<file path="config.mk">
export PLATFORM = ihp-sg13g2
export DESIGN_NAME = rv32_stream_loader
export DESIGN_NICKNAME = d
export VERILOG_FILES = /design/src/rtl/rv32_stream_loader.sv
export SDC_FILE = /design/constraint.sdc
export NUM_CORES = 1
export LEC_CHECK = 0
export BUFFER_PORTS_ARGS = -buffer_cell sg13g2_buf_4
export CORE_ASPECT_RATIO = 1.75
export CORE_MARGIN = 22
export CORE_UTILIZATION = 55
export DETAILED_ROUTE_END_ITERATION = 16
export PLACE_DENSITY = 0.89
export SLEW_MARGIN = 25
export SYNTH_ARGS = -nofsm -noshare
export SYNTH_HDL_FRONTEND = slang
export SYNTH_SLANG_ARGS = --single-unit
</file>
<file path="constraint.sdc">
create_clock -name clk -period 3.2 [get_ports clk]
set_clock_uncertainty 0.15 [all_clocks]
set_input_delay 0.96 -clock clk [delete_from_list [all_inputs] [get_ports clk]]
set_output_delay 0.96 -clock clk [all_outputs]
set_load 0.01 [all_outputs]
</file>
<file path="src/rtl/rv32_stream_loader.sv">
// Packs a byte stream into little-endian words and writes them over the native
// memory bus to consecutive addresses, optionally reading each word back to compare.
module rv32_stream_loader #(
  parameter logic [31:0] BASE_ADDR = 32'h0000_0000,
  parameter int unsigned N_WORDS   = 16384,
  parameter bit          VERIFY_EN = 1'b1
) (
  input  logic                           clk,
  input  logic                           reset,
  input  logic                           in_valid,
  input  logic [7:0]                     in_data,
  output logic                           in_ready,
  output logic                           rv32_valid,
  input  logic                           rv32_ready,
  output logic [31:0]                    rv32_addr,
  output logic [31:0]                    rv32_wdata,
  output logic [3:0]                     rv32_wstrb,
  input  logic [31:0]                    rv32_rdata,
  output logic                           busy,
  output logic                           done,
  output logic                           error,
  output logic [$clog2(N_WORDS+1)-1:0]   words_written
);

  localparam int unsigned CW = $clog2(N_WORDS + 1);

  typedef enum logic [2:0] {
    S_COLLECT,
    S_WRITE,
    S_GAP,
    S_VERIFY,
    S_DONE
  } state_t;

  state_t        state_q, state_d;
  logic [1:0]    idx_q, idx_d;
  logic [31:0]   buf_q, buf_d;
  logic [CW-1:0] cnt_q, cnt_d;
  logic          valid_q, valid_d;
  logic [31:0]   addr_q, addr_d;
  logic [31:0]   wdata_q, wdata_d;
  logic [3:0]    wstrb_q, wstrb_d;
  logic          busy_q, busy_d;
  logic          done_q, done_d;
  logic          error_q, error_d;

  logic          accept;
  logic          hs;
  logic [CW-1:0] cnt_inc;
  logic          last_word;

  assign in_ready  = (state_q == S_COLLECT) && !reset;
  assign accept    = in_valid && in_ready;
  assign hs        = valid_q && rv32_ready;
  assign cnt_inc   = cnt_q + CW'(1);
  assign last_word = (cnt_inc == CW'(N_WORDS));

  // Next-state and registered-output logic
  always_comb begin
    state_d = state_q;
    idx_d   = idx_q;
    buf_d   = buf_q;
    cnt_d   = cnt_q;
    valid_d = valid_q;
    addr_d  = addr_q;
    wdata_d = wdata_q;
    wstrb_d = wstrb_q;
    done_d  = done_q;
    error_d = error_q;

    unique case (state_q)
      S_COLLECT: begin
        if (accept) begin
          buf_d[{idx_q, 3'b000} +: 8] = in_data;
          idx_d = idx_q + 2'd1;
          if (idx_q == 2'd3) begin
            state_d = S_WRITE;
            valid_d = 1'b1;
            addr_d  = BASE_ADDR + (32'(cnt_q) << 2);
            wdata_d = buf_d;
            wstrb_d = 4'hf;
          end
        end
      end
      S_WRITE: begin
        if (hs) begin
          valid_d = 1'b0;
          if (VERIFY_EN) begin
            state_d = S_GAP;
          end else begin
            cnt_d   = cnt_inc;
            state_d = last_word ? S_DONE : S_COLLECT;
            done_d  = last_word;
          end
        end
      end
      S_GAP: begin
        state_d = S_VERIFY;
        valid_d = 1'b1;
        wstrb_d = 4'h0;
      end
      S_VERIFY: begin
        if (hs) begin
          valid_d = 1'b0;
          if (rv32_rdata != wdata_q) error_d = 1'b1;
          cnt_d   = cnt_inc;
          state_d = last_word ? S_DONE : S_COLLECT;
          done_d  = last_word;
        end
      end
      S_DONE: begin
        valid_d = 1'b0;
      end
      default: state_d = S_COLLECT;
    endcase

    busy_d = (idx_d != 2'd0) || (state_d == S_WRITE) || (state_d == S_GAP)
             || (state_d == S_VERIFY);
  end

  always_ff @(posedge clk) begin
    if (reset) begin
      state_q <= S_COLLECT;
      idx_q   <= 2'd0;
      buf_q   <= 32'd0;
      cnt_q   <= '0;
      valid_q <= 1'b0;
      addr_q  <= 32'd0;
      wdata_q <= 32'd0;
      wstrb_q <= 4'h0;
      busy_q  <= 1'b0;
      done_q  <= 1'b0;
      error_q <= 1'b0;
    end else begin
      state_q <= state_d;
      idx_q   <= idx_d;
      buf_q   <= buf_d;
      cnt_q   <= cnt_d;
      valid_q <= valid_d;
      addr_q  <= addr_d;
      wdata_q <= wdata_d;
      wstrb_q <= wstrb_d;
      busy_q  <= busy_d;
      done_q  <= done_d;
      error_q <= error_d;
    end
  end

  assign rv32_valid    = valid_q;
  assign rv32_addr     = addr_q;
  assign rv32_wdata    = wdata_q;
  assign rv32_wstrb    = wstrb_q;
  assign busy          = busy_q;
  assign done          = done_q;
  assign error         = error_q;
  assign words_written = cnt_q;

endmodule

</file>
# After elaboration in Yosys (flattened, before gate mapping)
# Cells that the tools add are included.
# totals
ff_bits,107
output_inout_bits,88
wordCells,63
# classes
n_mux,16
shift,2
reduce_logical,18
n_eq_ne,13
add_sub_neg,3
# ops
op,n
$bwmux W32,1
$ne A32 B32 Y1,1
$shift A8 B7 Y32 const A,1
$shiftx A8 B7 Y32,1
$add A15 B1 Y15 const B,1
$eq A15 B15 Y1 const B,1
$mux W3,5
$pmux W3 S5,1
$eq A3 B2 Y1 const B,4
$reduce_and A3 Y1,3
$mux W4,2
$pmux W4 S2,1
$neg A5 Y7,1
$eq A3 B1 Y1 const B,2
$mux W2,2
$ne A2 B1 Y1 const B,2
$pmux W1 S4,1
$reduce_and A2 Y1,2
$reduce_and A4 Y1,1
$reduce_bool A2 Y1,2
$reduce_bool A4 Y1,1
$eq A3 B3 Y1 const B,1
$logic_and A1 B1 Y1,3
$logic_not A3 Y1,1
other kinds (7),11

# Longest topological paths before layout
# Gate-level depths: netlist of run 1.
# logic_depth
depth_word,9
mapped_depth,8
mapped_depth_nobuf,5

# Worst setup path before layout of run 1
# OpenSTA, ideal clock, no wires.
# synth_timing
kind,input to output
start,input port reset
end,output port in_ready
t_arrival_ns,1.213
path_stages,2
path_buffers,1
path_slack_ns,0.877
required_ns,2.090
cell_sequence,buf_2 -> nor4_2
# synth_via
elab_chain_len,2
# synth_rtl
element,line_no,text
start: declaration,9,"input logic reset,"
$logic_not A1 Y1,52,assign in_ready = (state_q == S_COLLECT) && !reset;
$logic_and A1 B1 Y1,52,
end: declaration,12,"output logic in_ready,"
# No other way between the ends.

# Worst setup path in the final report of run 1
# Same ends and word-level chain as after synthesis.

==> results.py, run 1 <==
metrics = {
    "worst_hold_path": {
        "hold_depth": 2,
        "min-delay-path-class": "flop to flop",
        "hold_start": "buf_q[23]$_SDFFE_PP0P_",
    },
    "yosys": {
        "ys_top_cells_by_area": "dfrbpq_1, nand2_1, a21oi_1, xor2_1, buf_1",
        "synth_top_area_share": 0.554,
        "ys_ff_latch": 96,
        "synth.largest_area_cell": "dfrbpq_1",
        "seq_area_frac_synth": 0.554,
        "syn_avg_cell_area_sq_um": 17.1,
        "syn-cell-area_sq_mm": 0.00848,
        "yosys_warnings": 1,
        "synth.distinct_cells": 32,
        "synthCells": 497,
    },
    "timing": {
        "fanout_violations": 1,
        "fmax_mhz": 402,
        "finalSetupViolCount": 0,
        "finalCritPeriodShare": 0.777,
        "min_period_ps": 2490,
        "tightest_slew_ps": 511,
        "maxSlewHeadroom": 0.796,
        "hold_viol_final": 0,
        "tns_ps": 0,
        "slew_violations": 0,
        "timing.hold.ws_ps": 143,
        "rsz0062_at_grt": "false",
    },
    "worst_setup_path": {
        "setup.worst_path.class": "input pin to primary output",
        "cp_data_required_time_ps": 2090,
        "arrival_ps": 1380,
        "r2r_cells": 8,
        "worst_setup_path_end_kind": "primary output",
        "cp-startpoint": "reset",
        "cp_max_fo": 7,
        "timing.rr.start": "state_q[2]$_SDFF_PP0_",
        "startpoint_type": "input pin",
    },
    "clock_tree": {
        "ctsHoldBuffers": 0,
        "cts_sinks": 96,
        "cts_tree": "built",
        "cts_max_level": 4,
        "numCtsBuffers": 17,
        "cts.path.max_buffers": 2,
        "root_buffer": "buf_8",
        "clk_pin_slew_ps": 30,
        "post_cts_resize_count": 0,
        "clk_latency_ps": 300,
        "cts_setup_buffers": 0,
    },
    "grt": {
        "grt_max_degree": 17,
        "grt.total_usage": 0.0930,
        "grt_pass1_wl_mm": 28.6,
        "antenna_found_initial": 0,
        "grt_pass1_vias": 3863,
        "overflow": 0,
    },
    "cells_and_area": {
        "seqCellArea_sq_mm": 0.00470,
        "syn_to_final_growth_pct": 34.8,
        "final_common_cell": "nand2_1",
        "multi_input_area_sq_mm": 0.00324,
        "fin_util": 0.752,
        "drive_above_1_share": 0.193,
        "stdcell_count": 719,
        "diodes": 0,
        "stdcell_area_sq_mm": 0.0114,
        "final_cell_mix": "nand2_1, buf_4, dfrbpq_1, tiehi, a21oi_1",
        "nNetsFinal": 765,
        "nFillCells": 634,
    },
    "job": {
        "cap_viol_max_count": 0,
    },
    "route": {
        "top_layer": "Metal4",
        "route.antenna.remaining_nets": 0,
        "wl_mm": 18.9,
        "num_vias": 3901,
        "dr.pass1.iters": 4,
        "drt-metal2-wl_mm": 10.9,
        "metal4_length_um": 921,
        "wire_per_inst_um": 26.3,
        "vias_per_cell": 5.43,
        "route.metal3.wl_mm": 7.08,
        "drc_errors": 0,
        "drtIter0Drc": 216,
    },
    "pwr": {
        "vdd.ir_drop.worst_mv": 3.52,
        "powerDensity_mw_per_mm2": 248,
        "leakage_nw": 325,
    },
    "outcome": {
        "outcome": "complete, but fails checks",
        "violations": "fanout limit",
    },
    "die": {
        "rows": 43,
        "io_pins": 132,
        "die-area_sq_mm": 0.0287,
        "die-height_um": 208,
        "num_tap_cells": 0,
        "core_area_sq_mm": 0.0152,
        "die_x_um": 138,
        "initial_core_util": 0.558,
    },
    "place": {
        "gp_congestion": 0.629,
        "dp.cells": 702,
        "dpl.hpwl_mm": 15.4,
        "port_buffers": 114,
        "dpl-instance-area_sq_mm": 0.0107,
    },
}
## where the power goes
part / switching, mW / internal, mW
logic: 0.0597 / 0.0436
registers: 0.00433 / 1.64
clock network: 0.339 / 0.747
## path summary, 6_finish.rpt
| kind | endpoint | slack, ps |
|---|---|---|
| max | in_ready | 710 |
| min | rv32_wdata[23]$_SDFFE_PP0P_ | 140 |
| max reg2reg | rv32_wdata[10]$_SDFFE_PP0P_ | 1410 |
| min reg2reg | rv32_wdata[23]$_SDFFE_PP0P_ | 140 |
## logic make-up (layout without fill, tap and decap cells)
logic type	after synthesis	after routing	synth area share
xor gates and xnor gates	45	45	0.0770
muxes	8	8	0.0171
DFF	96	96	0.554
and+or+nand+nor	206	206	0.200
AOI/OAI and AO/OA	82	82	0.0881
buffers and inverters	58	169	0.0618
other	2	113	0.00171
## per-stage QoR
stage          setup WS [ps]  total power [mW]
6_report                 713              2.83
5_1_grt                  677              2.90
4_1_cts                  716              2.84
3_5_place_dp             675              1.76
3_3_place_gp             743              1.75
2_1_floorplan            877              1.71
## cells in the mapped netlist
cell type	number
nor4_1	9
nand3b_1	1
tiehi	1
or3_2	1
mux2_1	8
or2_2	1
nor3_1	1
or3_1	3
buf_16	1
xnor2_1	8
buf_1	43
o21ai_1	6
nand4_1	5
nand2b_1	2
xor2_1	37
a21oi_1	75
nor2_2	2
nor2_1	19
buf_8	4
nor2b_1	9
nor4_2	2
nand2_1	134
buf_2	5
and3_1	4
tielo	1
dfrbpq_1	96
nand3_1	7
and4_2	1
and2_1	4
a21o_1	1
inv_1	5
nand2b_2	1
## layer usage
metal / GRT usage / vias up
Metal2: 0.280 / 1779
Metal1: - / 2022
Metal3: 0.115 / 100
Metal4: 0.00117 / 0
Metal5: 0 / -
## flip-flops by register name (all words and copies together), names as in the netlist
register	flops
buf_q	24
busy	1
done	1
error	1
idx_q	2
rv32_addr	15
rv32_valid	1
rv32_wdata	32
rv32_wstrb	1
state_q	3
words_written	15
## layout make-up
class	count	area share
inverters	5	0.00238
clock buffers	17	0.0655
multi-input cells	341	0.283
flip-flops and latches	96	0.411
repair buffers	147	0.166
tie cells	113	0.0717
## critical path, cell delays in order
cell	delay [ps]
buf_4	70
nor4_2	180
buf_4	170
Power figures use the tool's default switching activity.
==> run 2, diff against run 1 <==
- ABC_AREA: unset -> 1
- CORE_UTILIZATION: 55 -> 48
- PLACE_DENSITY: 0.89 -> 0.82
- clock period: 3.2 -> 2.05 ns (I/O delays scaled with it)
==> results.py, run 2 <==
metrics = {
    "pwr": {
        "vdd.ir_drop.worst_mv": 7.00,
        "p_int_mw": 3.84,
        "p_sw_mw": 0.696,
        "leakage_nw": 462,
        "p_seq_frac": 0.571,
        "clkPwrFrac": 0.376,
        "power_frac_comb": 0.053,
        "powerDensity_mw_per_mm2": 380,
        "swShare": 0.153,
    },
    "route": {
        "wire_per_inst_um": 23.7,
        "drc_errors": 0,
        "drtIter0Drc": 207,
        "wl_mm": 19.3,
        "route.antenna.remaining_nets": 0,
        "vias_per_cell": 5.31,
        "num_vias": 4308,
        "dr.pass1.iters": 4,
    },
    "yosys": {
        "synth_comb_area_leader": "simple AND/OR/NAND/NOR gates",
        "syn_avg_cell_area_sq_um": 15.4,
        "synth.largest_area_cell": "dfrbpq_1",
        "synthCells": 570,
        "ys_ff_latch": 96,
        "synth.area.mux_share": 0,
        "synth_ff_type": "dfrbpq_1",
        "yosys_warnings": 1,
        "synth_xor_area_frac": 0.0547,
        "synth_most_common_cell": "dfrbpq_1",
        "synth_top_area_share": 0.537,
        "seq_area_frac_synth": 0.537,
        "synthTopCellsByCount": "dfrbpq_1, a21oi_1, nand2_1",
        "synth.distinct_cells": 25,
        "syn-cell-area_sq_mm": 0.00875,
        "synth_simple_gate_area_frac": 0.159,
        "synth-compound-area-share": 0.158,
        "ys_top_cells_by_area": "dfrbpq_1, a21oi_1, nand2_1, o21ai_1, xor2_1",
    },
    "cells_and_area": {
        "drive_above_1_share": 0.187,
        "nFillCells": 899,
        "final_common_cell": "buf_4",
        "syn_to_final_growth_pct": 36.4,
        "diodes": 0,
        "largest_reg_flops": 32,
        "final_cell_mix": "buf_4, dfrbpq_1, tiehi",
        "nNetsFinal": 858,
    },
    "worst_setup_path": {
        "cp_max_fo": 3,
        "worst_setup_path_end_kind": "flop",
        "cp_data_required_time_ps": 2070,
        "crit_family": "simple AND/OR/NAND/NOR gates",
        "slowest_stage": "nand3_1",
        "setup.worst_path.class": "input pin to flop",
        "slowest_delay_ps": 160,
        "arrival_ps": 1830,
        "crit_buf_inv": 1,
        "startpoint_type": "input pin",
        "r2r_slack_ps": 380,
        "path_cells": "buf_4 -> nand2_2 -> nor2b_2 -> nand3_1 -> nor2b_2 -> nand2_2 -> nor2_2 -> nand2_2 -> nor2_2 -> nand2_2 -> nor2_2 -> nand2_2 -> nor2_2 -> nor2_2 -> nor3_2",
    },
    "clock_tree": {
        "cts_max_level": 4,
        "post_cts_resize_count": 0,
        "ctsHoldBuffers": 0,
        "cts.path.max_buffers": 2,
        "cts_tree": "built",
        "cts_setup_buffers": 0,
        "numCtsBuffers": 17,
        "clk_latency_ps": 300,
        "root_buffer": "buf_8",
        "clk_pin_slew_ps": 30,
        "cts_sinks": 96,
    },
    "die": {
        "die_x_um": 146,
        "rows": 47,
        "num_tap_cells": 0,
        "die-area_sq_mm": 0.0325,
        "core_area_sq_mm": 0.0181,
        "io_pins": 132,
        "initial_core_util": 0.484,
        "die-height_um": 223,
    },
    "place": {
        "port_buffers": 114,
        "gp_congestion": 0.595,
        "dpl.hpwl_mm": 16.2,
        "post-place-ws_ps": -40.0,
    },
    "grt": {
        "grt_pass1_wl_mm": 29.3,
        "grt_max_degree": 17,
        "grt.total_usage": 0.0833,
        "grt_pass1_vias": 4255,
        "antenna_found_initial": 0,
        "overflow": 0,
    },
    "timing": {
        "postLayoutSetupSlackWorst_ps": 244,
        "tightest_slew_ps": 221,
        "finalSetupViolCount": 0,
        "min_period_ps": 1810,
        "finalCritPeriodShare": 0.881,
        "fmax_mhz": 554,
        "rsz0062_at_grt": "false",
        "fanout_violations": 1,
        "slew_violations": 0,
        "hold_viol_final": 0,
        "timing.hold.ws_ps": 135,
        "maxSlewHeadroom": 0.912,
    },
    "job": {
        "cap_viol_max_count": 0,
    },
    "outcome": {
        "outcome": "complete, but fails checks",
        "violations": "fanout limit",
    },
    "worst_hold_path": {
        "min-delay-path-class": "flop to flop",
    },
}
## run 2: worst reg2reg max path: stages (launching register included)
cell and delay [ps]:
dfrbpq_1 210, nor2_1 120, inv_1 90, nor3_1 170, nand2_1 120, buf_1 140
buf_1 170, buf_1 180, o21ai_1 150, a21oi_1 50
## run 2: layout make-up
cell class	instances	area [sq um]	area share
Multi-Input combinational cell	353	3260	0.273
Tie cell	113	820	0.0687
Inverter	66	359	0.0301
Sequential cell	96	4700	0.394
Timing Repair Buffer	167	2050	0.172
Clock buffer	17	749	0.0628
## run 2: logic make-up after synthesis
logic type / Yosys count
AO/OA/AOI/OAI: 152
AND/OR/NAND/NOR: 168
XOR/XNOR: 33
other: 2
buffers and inverters: 119
flip-flops: 96
## run 2: path summary, 6_finish.rpt
| check | from | cells past startpoint | endpoint |
|---|---|---|---|
| setup / recovery | rv32_ready | 15 | words_written[12]$_SDFFE_PP0P_ |
| hold / removal | buf_q[14]$_SDFFE_PP0P_ | 2 | buf_q[14]$_SDFFE_PP0P_ |
| setup reg to reg | state_q[0]$_SDFF_PP0_ | 9 | buf_q[21]$_SDFFE_PP0P_ |
| hold reg to reg | buf_q[14]$_SDFFE_PP0P_ | 2 | buf_q[14]$_SDFFE_PP0P_ |
## run 2: metrics by stage
step	instances	TNS [ps]	power [mW]	util	area, sq um
after CTS	812	0	4.56	0.660	11900
after detailed placement	795	-47.8	2.85	0.619	11200
final	812	0	4.54	0.660	11900
after global placement	795	0	2.84	0.619	11200
after floorplan	681	0	2.75	-	9560
after global routing	812	0	4.66	0.660	11900
## run 2: per-layer routing
layer,share of wire,wire [um],vias up,GRT usage
Metal2,0.56,10900,1906,0.239
Metal5,0.00021,4,-,0
Metal1,-,-,2278,-
Metal3,0.39,7510,122,0.111
Metal4,0.045,875,2,0
## run 2: power groups by stage
stage | clock network (mW) | registers, mW | logic [mW]
4_1_cts | 1.73 | 2.59 | 0.235
3_3_place_gp | 0 | 2.61 | 0.225
3_5_place_dp | 0 | 2.61 | 0.233
6_report | 1.70 | 2.59 | 0.240
2_1_floorplan | 0 | 2.61 | 0.140
5_1_grt | 1.80 | 2.59 | 0.267
==> run 3, diff against run 2 <==
- CORE_ASPECT_RATIO: 1.75 -> unset
==> results.py, run 3 (synthesized netlist as in run 2, its figures left out) <==
metrics = {
    "cells_and_area": {
        "stdcell_area_sq_mm": 0.0116,
        "nFillCells": 882,
        "seqCellArea_sq_mm": 0.00470,
        "diodes": 0,
        "syn_to_final_growth_pct": 32.0,
        "largest_reg_flops": 32,
        "nNetsFinal": 853,
        "final_cell_mix": "buf_4, dfrbpq_1, tiehi",
        "drive_above_1_share": 0.192,
        "multi_input_area_sq_mm": 0.00326,
        "final_common_cell": "buf_4",
    },
    "pwr": {
        "power_frac_comb": 0.062,
        "p_sw_mw": 0.593,
        "swShare": 0.154,
        "p_int_mw": 3.26,
        "clkPwrFrac": 0.266,
        "leakage_nw": 469,
        "p_seq_frac": 0.672,
        "total_power_mw": 3.85,
        "vdd.ir_drop.worst_mv": 6.10,
        "powerDensity_mw_per_mm2": 333,
    },
    "grt": {
        "overflow": 0,
        "antenna_found_initial": 0,
        "grt.total_usage": 0.0791,
        "grt_pass1_vias": 4365,
        "grt_pass1_wl_mm": 28.5,
        "grt_max_degree": 17,
    },
    "die": {
        "die-height_um": 179,
        "die-area_sq_mm": 0.0321,
        "core_area_sq_mm": 0.0178,
        "num_tap_cells": 0,
        "io_pins": 132,
        "initial_core_util": 0.491,
        "die_x_um": 179,
        "rows": 35,
    },
    "worst_setup_path": {
        "slowest_delay_ps": 200,
        "cp_max_fo": 4,
        "path_cells": "nor2_1 -> inv_1 -> nor3_1 -> buf_4",
        "regToRegEndpoint": "buf_q[22]$_SDFFE_PP0P_",
        "r2r_cells": 9,
        "crit_family": "simple AND/OR/NAND/NOR gates",
        "cp-startpoint": "state_q[1]$_SDFF_PP0_",
        "crit_buf_inv": 2,
        "startpoint_type": "flop",
        "setup.worst_path.class": "flop to primary output",
        "arrival_ps": 1000,
        "r2r_slack_ps": 340,
        "timing.rr.start": "state_q[1]$_SDFF_PP0_",
        "slowest_stage": "dfrbpq_1",
        "cp_data_required_time_ps": 1280,
        "worst_setup_path_end_kind": "primary output",
    },
    "place": {
        "dpl-instance-area_sq_mm": 0.0112,
        "port_buffers": 114,
        "post-place-ws_ps": 20.9,
        "gp_congestion": 0.525,
        "dpl.hpwl_mm": 15.8,
    },
    "route": {
        "drc_errors": 0,
        "drt-metal2-wl_mm": 9.86,
        "vias_per_cell": 5.29,
        "drtIter0Drc": 203,
        "wire_per_inst_um": 23.2,
        "metal4_length_um": 561,
        "route.metal3.wl_mm": 8.33,
        "route.antenna.remaining_nets": 0,
        "top_layer": "Metal4",
        "wl_mm": 18.8,
        "num_vias": 4267,
        "dr.pass1.iters": 4,
    },
    "clock_tree": {
        "numCtsBuffers": 17,
        "ctsHoldBuffers": 0,
        "cts_setup_buffers": 0,
        "cts_tree": "built",
        "cts_max_level": 4,
        "clk_latency_ps": 330,
        "post_cts_resize_count": 0,
        "clk_pin_slew_ps": 40,
        "cts.path.max_buffers": 2,
        "cts_sinks": 96,
        "root_buffer": "buf_4",
    },
    "timing": {
        "postLayoutSetupSlackWorst_ps": 282,
        "fmax_mhz": 566,
        "tns_ps": 0,
        "finalSetupViolCount": 0,
        "finalCritPeriodShare": 0.862,
        "fanout_violations": 1,
        "tightest_slew_ps": 233,
        "rsz0062_at_grt": "false",
        "maxSlewHeadroom": 0.907,
        "min_period_ps": 1770,
        "slew_violations": 0,
        "hold_viol_final": 0,
    },
    "outcome": {
        "outcome": "complete, but fails checks",
        "violations": "fanout limit",
    },
    "worst_hold_path": {
        "hold_depth": 2,
        "hold_start": "buf_q[13]$_SDFFE_PP0P_",
        "min_to": "buf_q[13]$_SDFFE_PP0P_",
        "min-delay-path-class": "flop to flop",
    },
    "job": {
        "cap_viol_max_count": 0,
    },
}
## run 3: cell types whose count changed in the layout (fill, tap and decap cells not counted), sizes merged
cell	previous run	this run
buf	184	179
## run 3: power by group through the flow
stage / clock network [mW] / logic, mW / registers, mW
final: 1.03 / 0.237 / 2.59
after global routing: 1.12 / 0.264 / 2.59
after detailed placement: 0 / 0.229 / 2.61
after CTS: 1.05 / 0.230 / 2.59
after global placement: 0 / 0.220 / 2.61
after floorplan: 0 / 0.140 / 2.61
## run 3: layer usage
layer / GRT usage / up-vias
Metal1: - / 2273
Metal2: 0.203 / 1910
Metal3: 0.120 / 84
Metal4: 0.00332 / 0
Metal5: 0 / -
## run 3: area by class of cell
class                           count  area share
Sequential cell                    96       0.407
Multi-Input combinational cell    353       0.282
Timing Repair Buffer              162       0.175
Tie cell                          113      0.0710
Clock buffer                       17      0.0339
Inverter                           66      0.0311
## run 3: worst max path at each step
stage	end	slack, ps	cells after the start
6_report	in_ready	280	4
3_3_place_gp	words_written[12]$_SDFFE_PP0P_	70	15
5_1_grt	in_ready	160	4
4_1_cts	in_ready	280	4
3_5_place_dp	words_written[12]$_SDFFE_PP0P_	20	15
2_1_floorplan	words_written[12]$_SDFFE_PP0P_	170	15
## run 3: per-stage QoR
stage                      util  cells  hold WS [ps]
final                     0.648    807           136
after global routing      0.648    807           159
after CTS                 0.648    807           139
after detailed placement  0.626    790           128
after global placement    0.626    790           125
after floorplan               -    681           116
## run 3: worst register-to-register path: stages, from the launching register on
cell,delay (ps)
dfrbpq_1,200
nor2_1,110
inv_1,80
nor3_1,130
nand2_1,140
buf_1,180
buf_1,180
buf_1,190
o21ai_1,160
a21oi_1,60
